[src/rtl/clk_enable_gen.sv]
`default_nettype none
// ============================================================================
// Module   : clk_enable_gen
// Brief    : Multi-channel programmable clock-enable generator. Each channel
//            has its own reload value and mode and emits a registered tick.
// Revision : 1.0 - initial multi-channel release
// ============================================================================
module clk_enable_gen #(
    parameter int               WIDTH     = 12,
    parameter int               CHANNELS  = 4,
    parameter logic [WIDTH-1:0] DIV_RESET = '0,
    localparam int              CH_W      = (CHANNELS > 1) ? $clog2(CHANNELS) : 1
) (
    input  logic                      clk,
    input  logic                      rst,
    input  logic                      cfg_we,
    input  logic [CH_W-1:0]           cfg_ch,
    input  logic [WIDTH-1:0]          cfg_div,
    input  logic [1:0]                cfg_mode,
    input  logic [CHANNELS-1:0]       ch_en,
    input  logic [CHANNELS-1:0]       ch_clear,
    output logic [CHANNELS-1:0]       tick,
    output logic [CHANNELS-1:0]       done,
    output logic [CHANNELS*WIDTH-1:0] count
);

    localparam logic [1:0]       c_MODE_ONESHOT = 2'b01;
    localparam logic [1:0]       c_MODE_UP      = 2'b10;
    localparam logic [1:0]       c_MODE_RESET   = 2'b00;
    localparam logic [WIDTH-1:0] c_ALL_ONES     = {WIDTH{1'b1}};
    localparam logic [WIDTH-1:0] c_ZERO         = '0;
    localparam logic [WIDTH-1:0] c_ONE          = WIDTH'(1);

    for (genvar k = 0; k < CHANNELS; k++) begin : g_ch
        // Channel select values past CHANNELS-1 match no channel, so such
        // writes fall through without touching any state.
        localparam logic [CH_W-1:0] c_IDX = CH_W'(k);

        logic [WIDTH-1:0] r_div;
        logic [WIDTH-1:0] r_count;
        logic [1:0]       r_mode;
        logic             r_tick;
        logic             r_done;

        logic [WIDTH-1:0] w_div_nxt;
        logic [WIDTH-1:0] w_count_nxt;
        logic [1:0]       w_mode_nxt;
        logic             w_tick_nxt;
        logic             w_done_nxt;
        logic             w_wr_hit;

        assign w_wr_hit = cfg_we && (cfg_ch == c_IDX);

        always_comb begin
            w_div_nxt   = r_div;
            w_mode_nxt  = r_mode;
            w_count_nxt = r_count;
            w_tick_nxt  = 1'b0;
            w_done_nxt  = r_done;

            if (w_wr_hit) begin
                w_div_nxt   = cfg_div;
                w_mode_nxt  = cfg_mode;
                w_count_nxt = cfg_div;
                w_done_nxt  = 1'b0;
            end else if (ch_clear[k]) begin
                w_count_nxt = r_div;
                w_done_nxt  = 1'b0;
            end else if (ch_en[k]) begin
                case (r_mode)
                    c_MODE_ONESHOT: begin
                        // Once done, the channel parks at zero until re-armed.
                        if (!r_done) begin
                            if (r_count == c_ZERO) begin
                                w_tick_nxt = 1'b1;
                                w_done_nxt = 1'b1;
                            end else begin
                                w_count_nxt = r_count - c_ONE;
                            end
                        end
                    end
                    c_MODE_UP: begin
                        // Reload at all-ones so the increment never wraps.
                        if (r_count == c_ALL_ONES) begin
                            w_count_nxt = r_div;
                            w_tick_nxt  = 1'b1;
                        end else begin
                            w_count_nxt = r_count + c_ONE;
                        end
                    end
                    default: begin
                        if (r_count == c_ZERO) begin
                            w_count_nxt = r_div;
                            w_tick_nxt  = 1'b1;
                        end else begin
                            w_count_nxt = r_count - c_ONE;
                        end
                    end
                endcase
            end
        end

        always_ff @(posedge clk or posedge rst) begin
            if (rst) begin
                r_div   <= DIV_RESET;
                r_mode  <= c_MODE_RESET;
                r_count <= DIV_RESET;
                r_tick  <= 1'b0;
                r_done  <= 1'b0;
            end else begin
                r_div   <= w_div_nxt;
                r_mode  <= w_mode_nxt;
                r_count <= w_count_nxt;
                r_tick  <= w_tick_nxt;
                r_done  <= w_done_nxt;
            end
        end

        assign tick[k]                  = r_tick;
        assign done[k]                  = r_done;
        assign count[k*WIDTH +: WIDTH]  = r_count;
    end

endmodule
`default_nettype wire
[config.mk]
export PLATFORM = ihp-sg13g2
export DESIGN_NAME = clk_enable_gen
export DESIGN_NICKNAME = d
export VERILOG_FILES = /design/src/rtl/clk_enable_gen.sv
export SDC_FILE = /design/constraint.sdc
export NUM_CORES = 1
export LEC_CHECK = 0
export BUFFER_PORTS_ARGS = -buffer_cell sg13g2_buf_2
export CORE_AREA = 18 18 205 208
export DETAILED_ROUTE_END_ITERATION = 10
export DIE_AREA = 0 0 223 226
export MAX_ROUTING_LAYER = Metal4
export SLEW_MARGIN = 20
export SYNTH_ARGS = -nofsm -noshare
export SYNTH_HDL_FRONTEND = slang
export SYNTH_SLANG_ARGS = --single-unit
[constraint.sdc]
create_clock -name clk -period 6.95 [get_ports clk]
set_clock_uncertainty 0.05 [all_clocks]
set_input_delay 0.695 -clock clk [delete_from_list [all_inputs] [get_ports clk]]
set_output_delay 0.695 -clock clk [all_outputs]
set_load 0.1 [all_outputs]
==> reports/qor.yml, run 1 <==
dpl-instance-area_um2: 15400
drc: 0
cts_tree: "done"
io_buffers: 82
pwr-share-seq: 0.462
seqCellArea_um2: 5490
wl_per_cell_um: 31.5
initialDrtViolationCount: 549
die_height_um: 226
final_cells: 1177
min_period_ns: 1.97
max-vdd-ir-drop_mv: 1.80
first_global_vias: 8353
post-route-period-util: 0.283
synth_top_area_frac: 0.363
layout.cell_area.non_filler_um2: 16100
number_of_antenna_violations_at_the_first_check_in_global_routing: 0
start_util: 0.428
fp-row-count: 50
timing.setup.tns_ns: 0
finalSetupViolations: 0
cts_root_buf: "sg13g2_buf_8"
synth.cell_area_um2: 15100
tritoncts_num_sinks: 112
cts_resized: 0
timing.hold.worst.class: "reg2reg"
cell_taking_the_most_area_after_synthesis: "sg13g2_dfrbpq_1"
ctsHtreeMaxLevel: 4
setup_slack_of_the_critical_path_after_layout_ns: 4.98
layout.filler_cells: 2208
synthMostInstantiatedCell: "sg13g2_o21ai_1"
mappedNetlistNets: 1143
critical_path_arrival_ns: 2.08
yosysWarningCount: 1
synth_common_cells: "sg13g2_o21ai_1 (129), sg13g2_dfrbpq_1 (112), sg13g2_nand2_1 (100)"
fmax_ghz: 0.508
worstSkewPairLatency_ns: 0.30
power.switching_fraction: 0.340
post_synth_inst_count: 1116
clock_path_buffers: 2
timing.final.max_slew_violations: 0
final_antenna_net_count: 0
well_tap_count: 0
area_delta_synth_final_pct: 6.68
status: "finished, violations left"
critPathKind: "reg2reg"
final_net_count: 1206
cts_buffers: 17
synth-seq-area-share: 0.363
synthDistinctLibCells: 34
grt_setup_unrepaired: "no"
yosys-top-cells-area: "sg13g2_dfrbpq_1 (36%), sg13g2_o21ai_1 (7.7%), sg13g2_nand2_1 (4.8%)"
maxSlewHeadroom: 0.768
postCtsHoldBufs: 0
vias_per_cell: 7.19
multi_input_area_um2: 8050
comb_power_share: 0.314
global_route_congestion_overflow_total: 0
global_route.usage.total: 0.133
leakage_nw: 1260
num_io_pins: 83
critPathCaptureType: "flip-flop"
data_required_time_of_the_critical_path_ns: 7.06
switching_power_total_w: 0.000807
postSynth.topFlopCell: "sg13g2_dfrbpq_1"
pwr_density_cell_nw_per_um2: 147
die_area_um2: 50400
worst_setup_hold_path_clk_slew_ns: 0.03
finalHoldViolCount: 0
worstSetupStartpointType: "flip-flop"
cp_max_fo: 7
violations: "max-fanout violations"
postSynthAreaPerCell_um2: 13.5
grt_start_max_net_pins: 17
dr_total_vias: 8458
maxCapViolations: 0
gp_routability_congestion: 0.606
ys_ff_latch: 112
wire_length_of_the_first_global_routing_pass_um: 57200
core_area_um2: 35300
power.internal_w: 0.00157
power.clock.fraction: 0.224
max_fanout_violation_count: 1
route.final.wire_length_um: 37100
worst_setup_slack_after_placement_ns: 4.76
antennaDiodeCount: 0
worstMarginPinSlew_ns: 0.581
layout_cell_share_with_drive_strength_beyond_1: 0.103
dp.cells: 1160
dp_hpwl_um: 28800
detail_route.first_pass.iterations: 5
cts_post_setup_buffers_inserted: 0
fp.dieW_um: 223
## metrics by stage
stage	power, W	hold slack, ns	util
after global routing	0.00247	0.248	0.457
after detailed placement	0.00184	0.233	0.436
after global placement	0.00184	0.225	0.436
after floorplan	0.00169	0.210	-
final	0.00238	0.238	0.457
after CTS	0.00238	0.242	0.457
## worst paths after layout
kind / startpoint / to / slack, ns / cells past startpoint
setup / recovery: g_ch[1].r_count[2] / g_ch[1].r_count[10] / 4.98 / 6
hold / removal: g_ch[0].r_div[0] / g_ch[0].r_div[0] / 0.24 / 2
setup reg to reg: g_ch[1].r_count[2] / g_ch[1].r_count[10] / 4.98 / 6
hold reg to reg: g_ch[0].r_div[0] / g_ch[0].r_div[0] / 0.24 / 2
max in group asynchronous: rst / g_ch[0].r_div[5] / 5.24 / 6
min in group asynchronous: rst / g_ch[3].r_count[1] / 0.70 / 2
## worst max-delay path: stages (launching register included)
cell	delay, ns
sg13g2_dfrbpq_1	0.25
sg13g2_nand4_1	0.44
sg13g2_nor4_1	0.29
sg13g2_a21oi_1	0.13
sg13g2_o21ai_1	0.38
sg13g2_a22oi_1	0.14
sg13g2_a221oi_1	0.16
## metal layers
layer / global-route usage / routed length, um / share of wire / up-vias
Metal5: - / 0 / 0 / -
Metal4: 0.00444 / 1860 / 0.050 / 0
Metal3: 0.155 / 16800 / 0.45 / 303
Metal2: 0.235 / 18500 / 0.50 / 3995
Metal1: - / - / - / 4160
## area by class of cell
class                           instances  area share
Timing Repair Buffer                  181      0.0907
Sequential cell                       112       0.340
Clock buffer                           17      0.0465
Inverter                               71      0.0240
Multi-Input combinational cell        796       0.499
## layout by cell type (no fill, tap or decap), types with 5 or more instances in the layout
master	netlist	routed
sg13g2_or3_1	11	11
sg13g2_nor3_1	43	43
sg13g2_nand3b_1	8	8
sg13g2_a21oi_1	72	72
sg13g2_nand2_1	100	100
sg13g2_a21o_1	25	25
sg13g2_buf_1	91	99
sg13g2_buf_2	30	82
sg13g2_and3_1	11	11
sg13g2_inv_1	71	71
sg13g2_or2_1	12	12
sg13g2_nor2b_1	12	12
sg13g2_nor2_1	64	64
sg13g2_a22oi_1	45	45
sg13g2_nand3_1	45	45
sg13g2_buf_16	0	16
sg13g2_nand2b_1	24	24
sg13g2_mux2_1	19	19
sg13g2_and2_1	32	32
sg13g2_a221oi_1	49	49
sg13g2_and4_1	7	7
sg13g2_or4_1	12	12
sg13g2_xnor2_1	9	9
sg13g2_nand4_1	24	24
sg13g2_nor4_1	18	18
sg13g2_nor2_2	5	5
sg13g2_nor4_2	8	8
sg13g2_dfrbpq_1	112	112
sg13g2_o21ai_1	129	129
## power groups by stage
stage          clock [W]  combinational [W]  sequential (W)
6_report        0.000532           0.000746         0.00110
5_1_grt         0.000560           0.000803         0.00111
4_1_cts         0.000540           0.000742         0.00110
3_5_place_dp           0           0.000739         0.00110
3_3_place_gp           0           0.000736         0.00110
2_1_floorplan          0           0.000418         0.00127
## registers in the layout (all words and copies together) (netlist names)
| signal | count |
|---|---|
| g_ch.r_tick | 4 |
| g_ch.r_div | 48 |
| g_ch.r_done | 4 |
| g_ch.r_count | 48 |
| g_ch.r_mode | 8 |
## cells by family after synthesis
family,after synthesis,synth area share
AND/OR/NAND/NOR,441,0.273
multiplexers,19,0.0228
flip-flops,112,0.363
buffers and inverters,208,0.105
XOR/XNOR,12,0.0115
AO/OA/AOI/OAI,324,0.225
Note: power is estimated with default switching activity, not from simulation.
==> inputs of run 2 (changes only) <==
==> constraint.sdc (replaced) <==
create_clock -name clk -period 1.65 [get_ports clk]
set_clock_uncertainty 0.05 [all_clocks]
set_input_delay 0.165 -clock clk [delete_from_list [all_inputs] [get_ports clk]]
set_output_delay 0.165 -clock clk [all_outputs]
set_load 0.1 [all_outputs]
==> run 2 against run 1 <==
Effect of this change:
- the flow still finishes with violations (max-fanout violations)
- register-to-register slack got worse by 4.9 ns
- critical path depth grew 1
- sequential share of layout area down 1.6 points
- sequential cell count unchanged
- non-clock buffer count up 98
- combinational power grew to 4.4 times the previous value
- design area up 6.2%
- cell count grew 9.5%
- routed wire length is 2.5% higher
==> reports/qor.yml, run 2 (synthesis gave the netlist of run 1 again) <==
timing.setup.tns_ns: 0
core_area_um2: 35300
drc: 0
layout_cell_share_with_drive_strength_beyond_1: 0.139
seqCellArea_um2: 5560
timing.hold.worst.class: "in2reg"
crit_path_cell_trace: "nand4_1 > buf_1 > nor4_2 > xor2_1 > a221oi_1 > a21o_1 > a221oi_1"
top_regs: "g_ch.r_count: 48 flops, g_ch.r_div: 48 flops, g_ch.r_mode: 8 flops"
violations: "max-fanout violations"
regToRegSetupSlack_ns: 0.05
cts_root_buf: "sg13g2_buf_8"
multi_input_area_um2: 8070
io_buffers: 82
pwr_density_cell_nw_per_um2: 602
vias_per_cell: 6.93
fp-row-count: 50
worst_setup_hold_path_clk_slew_ns: 0.03
dpl-instance-area_um2: 16100
worstMarginPinSlew_ns: 0.575
status: "finished, violations left"
critPathCaptureType: "flip-flop"
maxCapViolations: 0
detail_route.first_pass.iterations: 5
power.clock.fraction: 0.231
maxSlewHeadroom: 0.771
utilization: 0.485
number_of_antenna_violations_at_the_first_check_in_global_routing: 0
worst_path_largest_cell_delay_ns: 0.26
initialDrtViolationCount: 607
metal3_routed_length_um: 17600
globalRoutemetal4Util: 0.00325
global_route.usage.total: 0.135
finalSetupViolations: 0
die_area_um2: 50400
max_fanout_violation_count: 1
ctsHtreeMaxLevel: 4
pwr-share-seq: 0.453
grt-busiest-layer: "Metal2"
post-route-period-util: 0.972
min_period_ns: 1.60
power.internal_w: 0.00683
wire_length_of_the_first_global_routing_pass_um: 58500
wl_metal2_um: 18600
worst_setup_slack_after_placement_ns: 0.0796
route.final.wire_length_um: 38000
grt_start_max_net_pins: 17
slowest_stage: "sg13g2_nor4_2"
cts_tree: "done"
dp_hpwl_um: 29800
final_antenna_net_count: 0
mostFrequentLayoutCells: "sg13g2_buf_1 (191), sg13g2_o21ai_1 (129), sg13g2_nand2_1 (100)"
tritoncts_num_sinks: 112
clock_path_buffers: 2
comb_power_share: 0.316
finalHoldViolCount: 0
gp_routability_congestion: 0.602
power.switching_fraction: 0.338
wl_per_cell_um: 29.5
fp.dieW_um: 223
critPathKind: "reg2reg"
cp_max_fo: 7
num_io_pins: 83
well_tap_count: 0
globalRoutemetal3Util: 0.164
cts_buffers: 17
leakage_nw: 1220
global_route_congestion_overflow_total: 0
worstSetupStartpointType: "flip-flop"
final_net_count: 1304
switching_power_total_w: 0.00348
worst_path_most_repeated_cell: "sg13g2_a221oi_1"
max-vdd-ir-drop_mv: 7.16
start_util: 0.428
layout.filler_cells: 2141
fmax_ghz: 0.624
setup_slack_of_the_critical_path_after_layout_ns: 0.0462
dr_total_vias: 8931
antennaDiodeCount: 0
first_global_vias: 8691
total_metal4_wirelength_after_detailed_routing_um: 1730
worstSkewPairLatency_ns: 0.30
critical_path_arrival_ns: 1.72
grt.metal2_usage: 0.232
area_delta_synth_final_pct: 13.3
layout_commonest_cell: "sg13g2_buf_1"
data_required_time_of_the_critical_path_ns: 1.76
layout.cell_area.non_filler_um2: 17100
timing.final.max_slew_violations: 0
die_height_um: 226
run 2: final timing paths:
path                                            end  depth (start not counted)          startpoint
worst min register to register     g_ch[0].r_div[2]                          2    g_ch[0].r_div[2]
max in group asynchronous       g_ch[2].r_count[10]                          4                 rst
worst max-delay path            g_ch[1].r_count[10]                          7  g_ch[1].r_count[3]
worst min-delay path              g_ch[3].r_mode[1]                          3         cfg_mode[1]
worst max register to register  g_ch[1].r_count[10]                          7  g_ch[1].r_count[3]
min in group asynchronous          g_ch[3].r_div[5]                          2                 rst
run 2: per-stage QoR:
stage	total power (W)	hold slack (ns)	std cells
2_1_floorplan	0.00717	0.202	1116
3_3_place_gp	0.00787	0.224	1245
3_5_place_dp	0.00790	0.231	1245
4_1_cts	0.0103	0.00242	1281
5_1_grt	0.0107	0.0101	1289
6_report	0.0103	0.00881	1289
run 2: worst max-delay path, delay by kind of cell, from the launching register on:
family	cells	cell delay [ns]
xor gates and xnor gates	1	0.16
AOI/OAI and AO/OA	3	0.35
buffers and inverters	1	0.19
DFF	1	0.22
and+or+nand+nor	2	0.49
run 2: power by group through the flow:
stage	clock network [W]	logic, W	registers [W]
floorplan	0	0.00177	0.00540
global placement	0	0.00319	0.00468
detailed placement	0	0.00321	0.00470
CTS	0.00241	0.00323	0.00467
global route	0.00251	0.00351	0.00472
finish	0.00238	0.00326	0.00467
run 2: repair_timing:
item,4_1_cts,5_1_grt
endpoints found under the hold margin,8,0
hold buffers,5,0
setup buffers,0,8
resized for setup,0,3
setup endpoints to repair,0,13
run 2: per-layer routing:
layer,vias to the layer above,share of wire
Metal5,-,0
Metal4,0,0.046
Metal3,317,0.46
Metal2,4246,0.49
Metal1,4368,-
run 2: layout make-up:
type                       instances  area share
multi-input combinational        796       0.471
sequential                       112       0.325
timing repair buffer             279       0.132
inverter                          71      0.0227
clock buffer                      31      0.0497
==> inputs of run 3 (changes only) <==
--- a/config.mk
+++ b/config.mk
@@ -9,6 +9,7 @@
 export CORE_AREA = 18 18 205 208
 export DETAILED_ROUTE_END_ITERATION = 10
 export DIE_AREA = 0 0 223 226
+export GPL_TIMING_DRIVEN = 0
 export MAX_ROUTING_LAYER = Metal4
 export SLEW_MARGIN = 20
 export SYNTH_ARGS = -nofsm -noshare
==> run 3 against run 2 <==
Effect of this change:
- the flow finishes with violations (max-fanout violations, negative setup slack)
- hold slack improved by 0.021 ns
- clock-buffer cell count is 1 higher
- non-clock buffer count up 112
- sequential share of layout area down 3.0 points
- design area up 10%
- routed wire length grew 9.6%
- global-route usage up 0.97 points
- cell count increased by 8.8%
==> reports/qor.yml, run 3 (synthesis gave the netlist of run 1 again) <==
status: "finished, violations left"
violations: "max-fanout violations, negative setup slack"
mostFrequentLayoutCells: "sg13g2_buf_1 (218), sg13g2_buf_2 (141), sg13g2_o21ai_1 (129)"
worst_path_most_repeated_cell: "sg13g2_a221oi_1"
comb_power_share: 0.362
layout_cell_share_with_drive_strength_beyond_1: 0.219
finalSetupViolations: 1
final_cells: 1402
layout_commonest_cell: "sg13g2_buf_1"
switching_power_total_w: 0.00368
total_power_w: 0.0109
cp.buffers_inverters: 2
post-route-period-util: 1.01
worstMarginPinSlew_ns: 0.482
critPathTopFamily: "simple AND/OR/NAND/NOR gates"
worstSkewPairLatency_ns: 0.31
crit_path_cell_trace: "buf_2 > buf_2 > and4_2 > and4_1 > a221oi_1 > nor2_2 > a221oi_1 > a221oi_1"
wl_per_cell_um: 29.7
worstSetupStartpointType: "flip-flop"
max-vdd-ir-drop_mv: 17.1
drc: 0
power.internal_w: 0.00725
worst_path_largest_cell_delay_ns: 0.26
leakage_nw: 1140
die_area_um2: 50400
finalHoldViolCount: 0
critPathCaptureType: "flip-flop"
timing.final.max_slew_violations: 0
dr_total_vias: 9626
global_route.usage.total: 0.145
gp_routability_congestion: 0.608
pwr-share-seq: 0.416
start_util: 0.428
antennaDiodeCount: 0
final_net_count: 1416
io_buffers: 74
fp.dieW_um: 223
setup_slack_of_the_critical_path_after_layout_ns: -0.0187
critPathKind: "reg2reg"
well_tap_count: 0
die_height_um: 226
final_antenna_net_count: 0
num_io_pins: 83
cts_buffers: 17
grt_setup_unrepaired: "yes"
maxSlewHeadroom: 0.808
wire_length_of_the_first_global_routing_pass_um: 62400
global_route_congestion_overflow_total: 0
worst_setup_hold_path_clk_slew_ns: 0.03
maxCapViolations: 0
pwr_density_cell_nw_per_um2: 579
cp_max_fo: 8
max_fanout_violation_count: 1
number_of_antenna_violations_at_the_first_check_in_global_routing: 0
grt_start_max_net_pins: 17
dp_hpwl_um: 30500
slowest_stage: "sg13g2_and4_2"
fp-row-count: 50
vias_per_cell: 6.87
ctsHtreeMaxLevel: 4
min_period_ns: 1.67
clock_path_buffers: 2
dp.cells: 1274
route.final.wire_length_um: 41600
area_delta_synth_final_pct: 24.8
first_global_vias: 9129
fmax_ghz: 0.599
power.clock.fraction: 0.222
cts_root_buf: "sg13g2_buf_8"
cts_tree: "done"
timing.hold.worst.class: "in2reg"
power.switching_fraction: 0.337
detail_route.first_pass.iterations: 4
tritoncts_num_sinks: 112
critical_path_arrival_ns: 1.75
top_regs: "g_ch.r_count: 48 flops, g_ch.r_div: 48 flops, g_ch.r_mode: 8 flops"
core_area_um2: 35300
data_required_time_of_the_critical_path_ns: 1.74
initialDrtViolationCount: 704
## run 3: changes by cell type in the layout (fill, tap and decap cells not counted), sizes merged
cell / previous run / this run
buf: 305 / 418
## run 3: routing by layer
layer / vias up / GRT usage / routed length [um]
Metal5: - / - / 0
Metal4: 0 / 0.00307 / 2760
Metal3: 499 / 0.168 / 18400
Metal2: 4531 / 0.259 / 20500
Metal1: 4596 / - / -
## run 3: stage by stage
stage | TNS (ns) | instance area (um2) | worst slack, ns | hold WS (ns) | utilization
after detailed placement | -13.61 | 16500 | -0.603 | 0.229 | 0.468
after global routing | -0.674 | 18900 | -0.110 | 0.0109 | 0.535
final | -0.0187 | 18900 | -0.0187 | 0.0293 | 0.535
after global placement | -28.44 | 15900 | -0.282 | 0.223 | 0.451
after CTS | -0.0318 | 18200 | -0.0318 | 0.0112 | 0.515
after floorplan | 0 | 15200 | 0.00167 | 0.202 | -
## run 3: area by class of cell
type | instances | area, um2
Multi-Input combinational cell | 796 | 8280
Timing Repair Buffer | 272 | 2660
Sequential cell | 112 | 5570
Inverter | 71 | 388
Clock buffer | 32 | 858
Fill cell | 2054 | 16400
Buffer | 119 | 1120
## run 3: path summary, 6_finish.rpt
| kind | startpoint | to | slack, ns | cells after the start |
|---|---|---|---|---|
| max reg2reg | g_ch[3].r_count[6] | g_ch[3].r_count[7] | -0.02 | 8 |
| min | cfg_div[3] | g_ch[0].r_div[3] | 0.03 | 3 |
| min reg2reg | g_ch[0].r_div[0] | g_ch[0].r_div[0] | 0.24 | 2 |
| max in group asynchronous | rst | g_ch[0].r_div[10] | 0.63 | 5 |
| max | g_ch[3].r_count[6] | g_ch[3].r_count[7] | -0.02 | 8 |
| min in group asynchronous | rst | g_ch[2].r_div[4] | 0.26 | 3 |
## run 3: timing repair
| item | in CTS | in global routing |
|---|---|---|
| hold buffers | 5 | 0 |
| setup endpoints to repair | 48 | 49 |
| gates resized for setup | 77 | 86 |
| endpoints found under the hold margin | 7 | 0 |
| setup buffers | 58 | 55 |
| pin swaps | 32 | 58 |
## run 3: worst register-to-register path: stages (launching register included)
cell	delay, ns
sg13g2_dfrbpq_2	0.18
sg13g2_buf_2	0.10
sg13g2_buf_2	0.14
sg13g2_and4_2	0.26
sg13g2_and4_1	0.20
sg13g2_a221oi_1	0.12
sg13g2_nor2_2	0.13
sg13g2_a221oi_1	0.11
sg13g2_a221oi_1	0.22
## run 3: power groups by stage
stage	Clock, W	Combinational (W)	Sequential, W
global placement	0	0.00339	0.00453
CTS	0.00246	0.00370	0.00451
global route	0.00256	0.00421	0.00459
finish	0.00243	0.00396	0.00454
detailed placement	0	0.00353	0.00454
floorplan	0	0.00177	0.00540
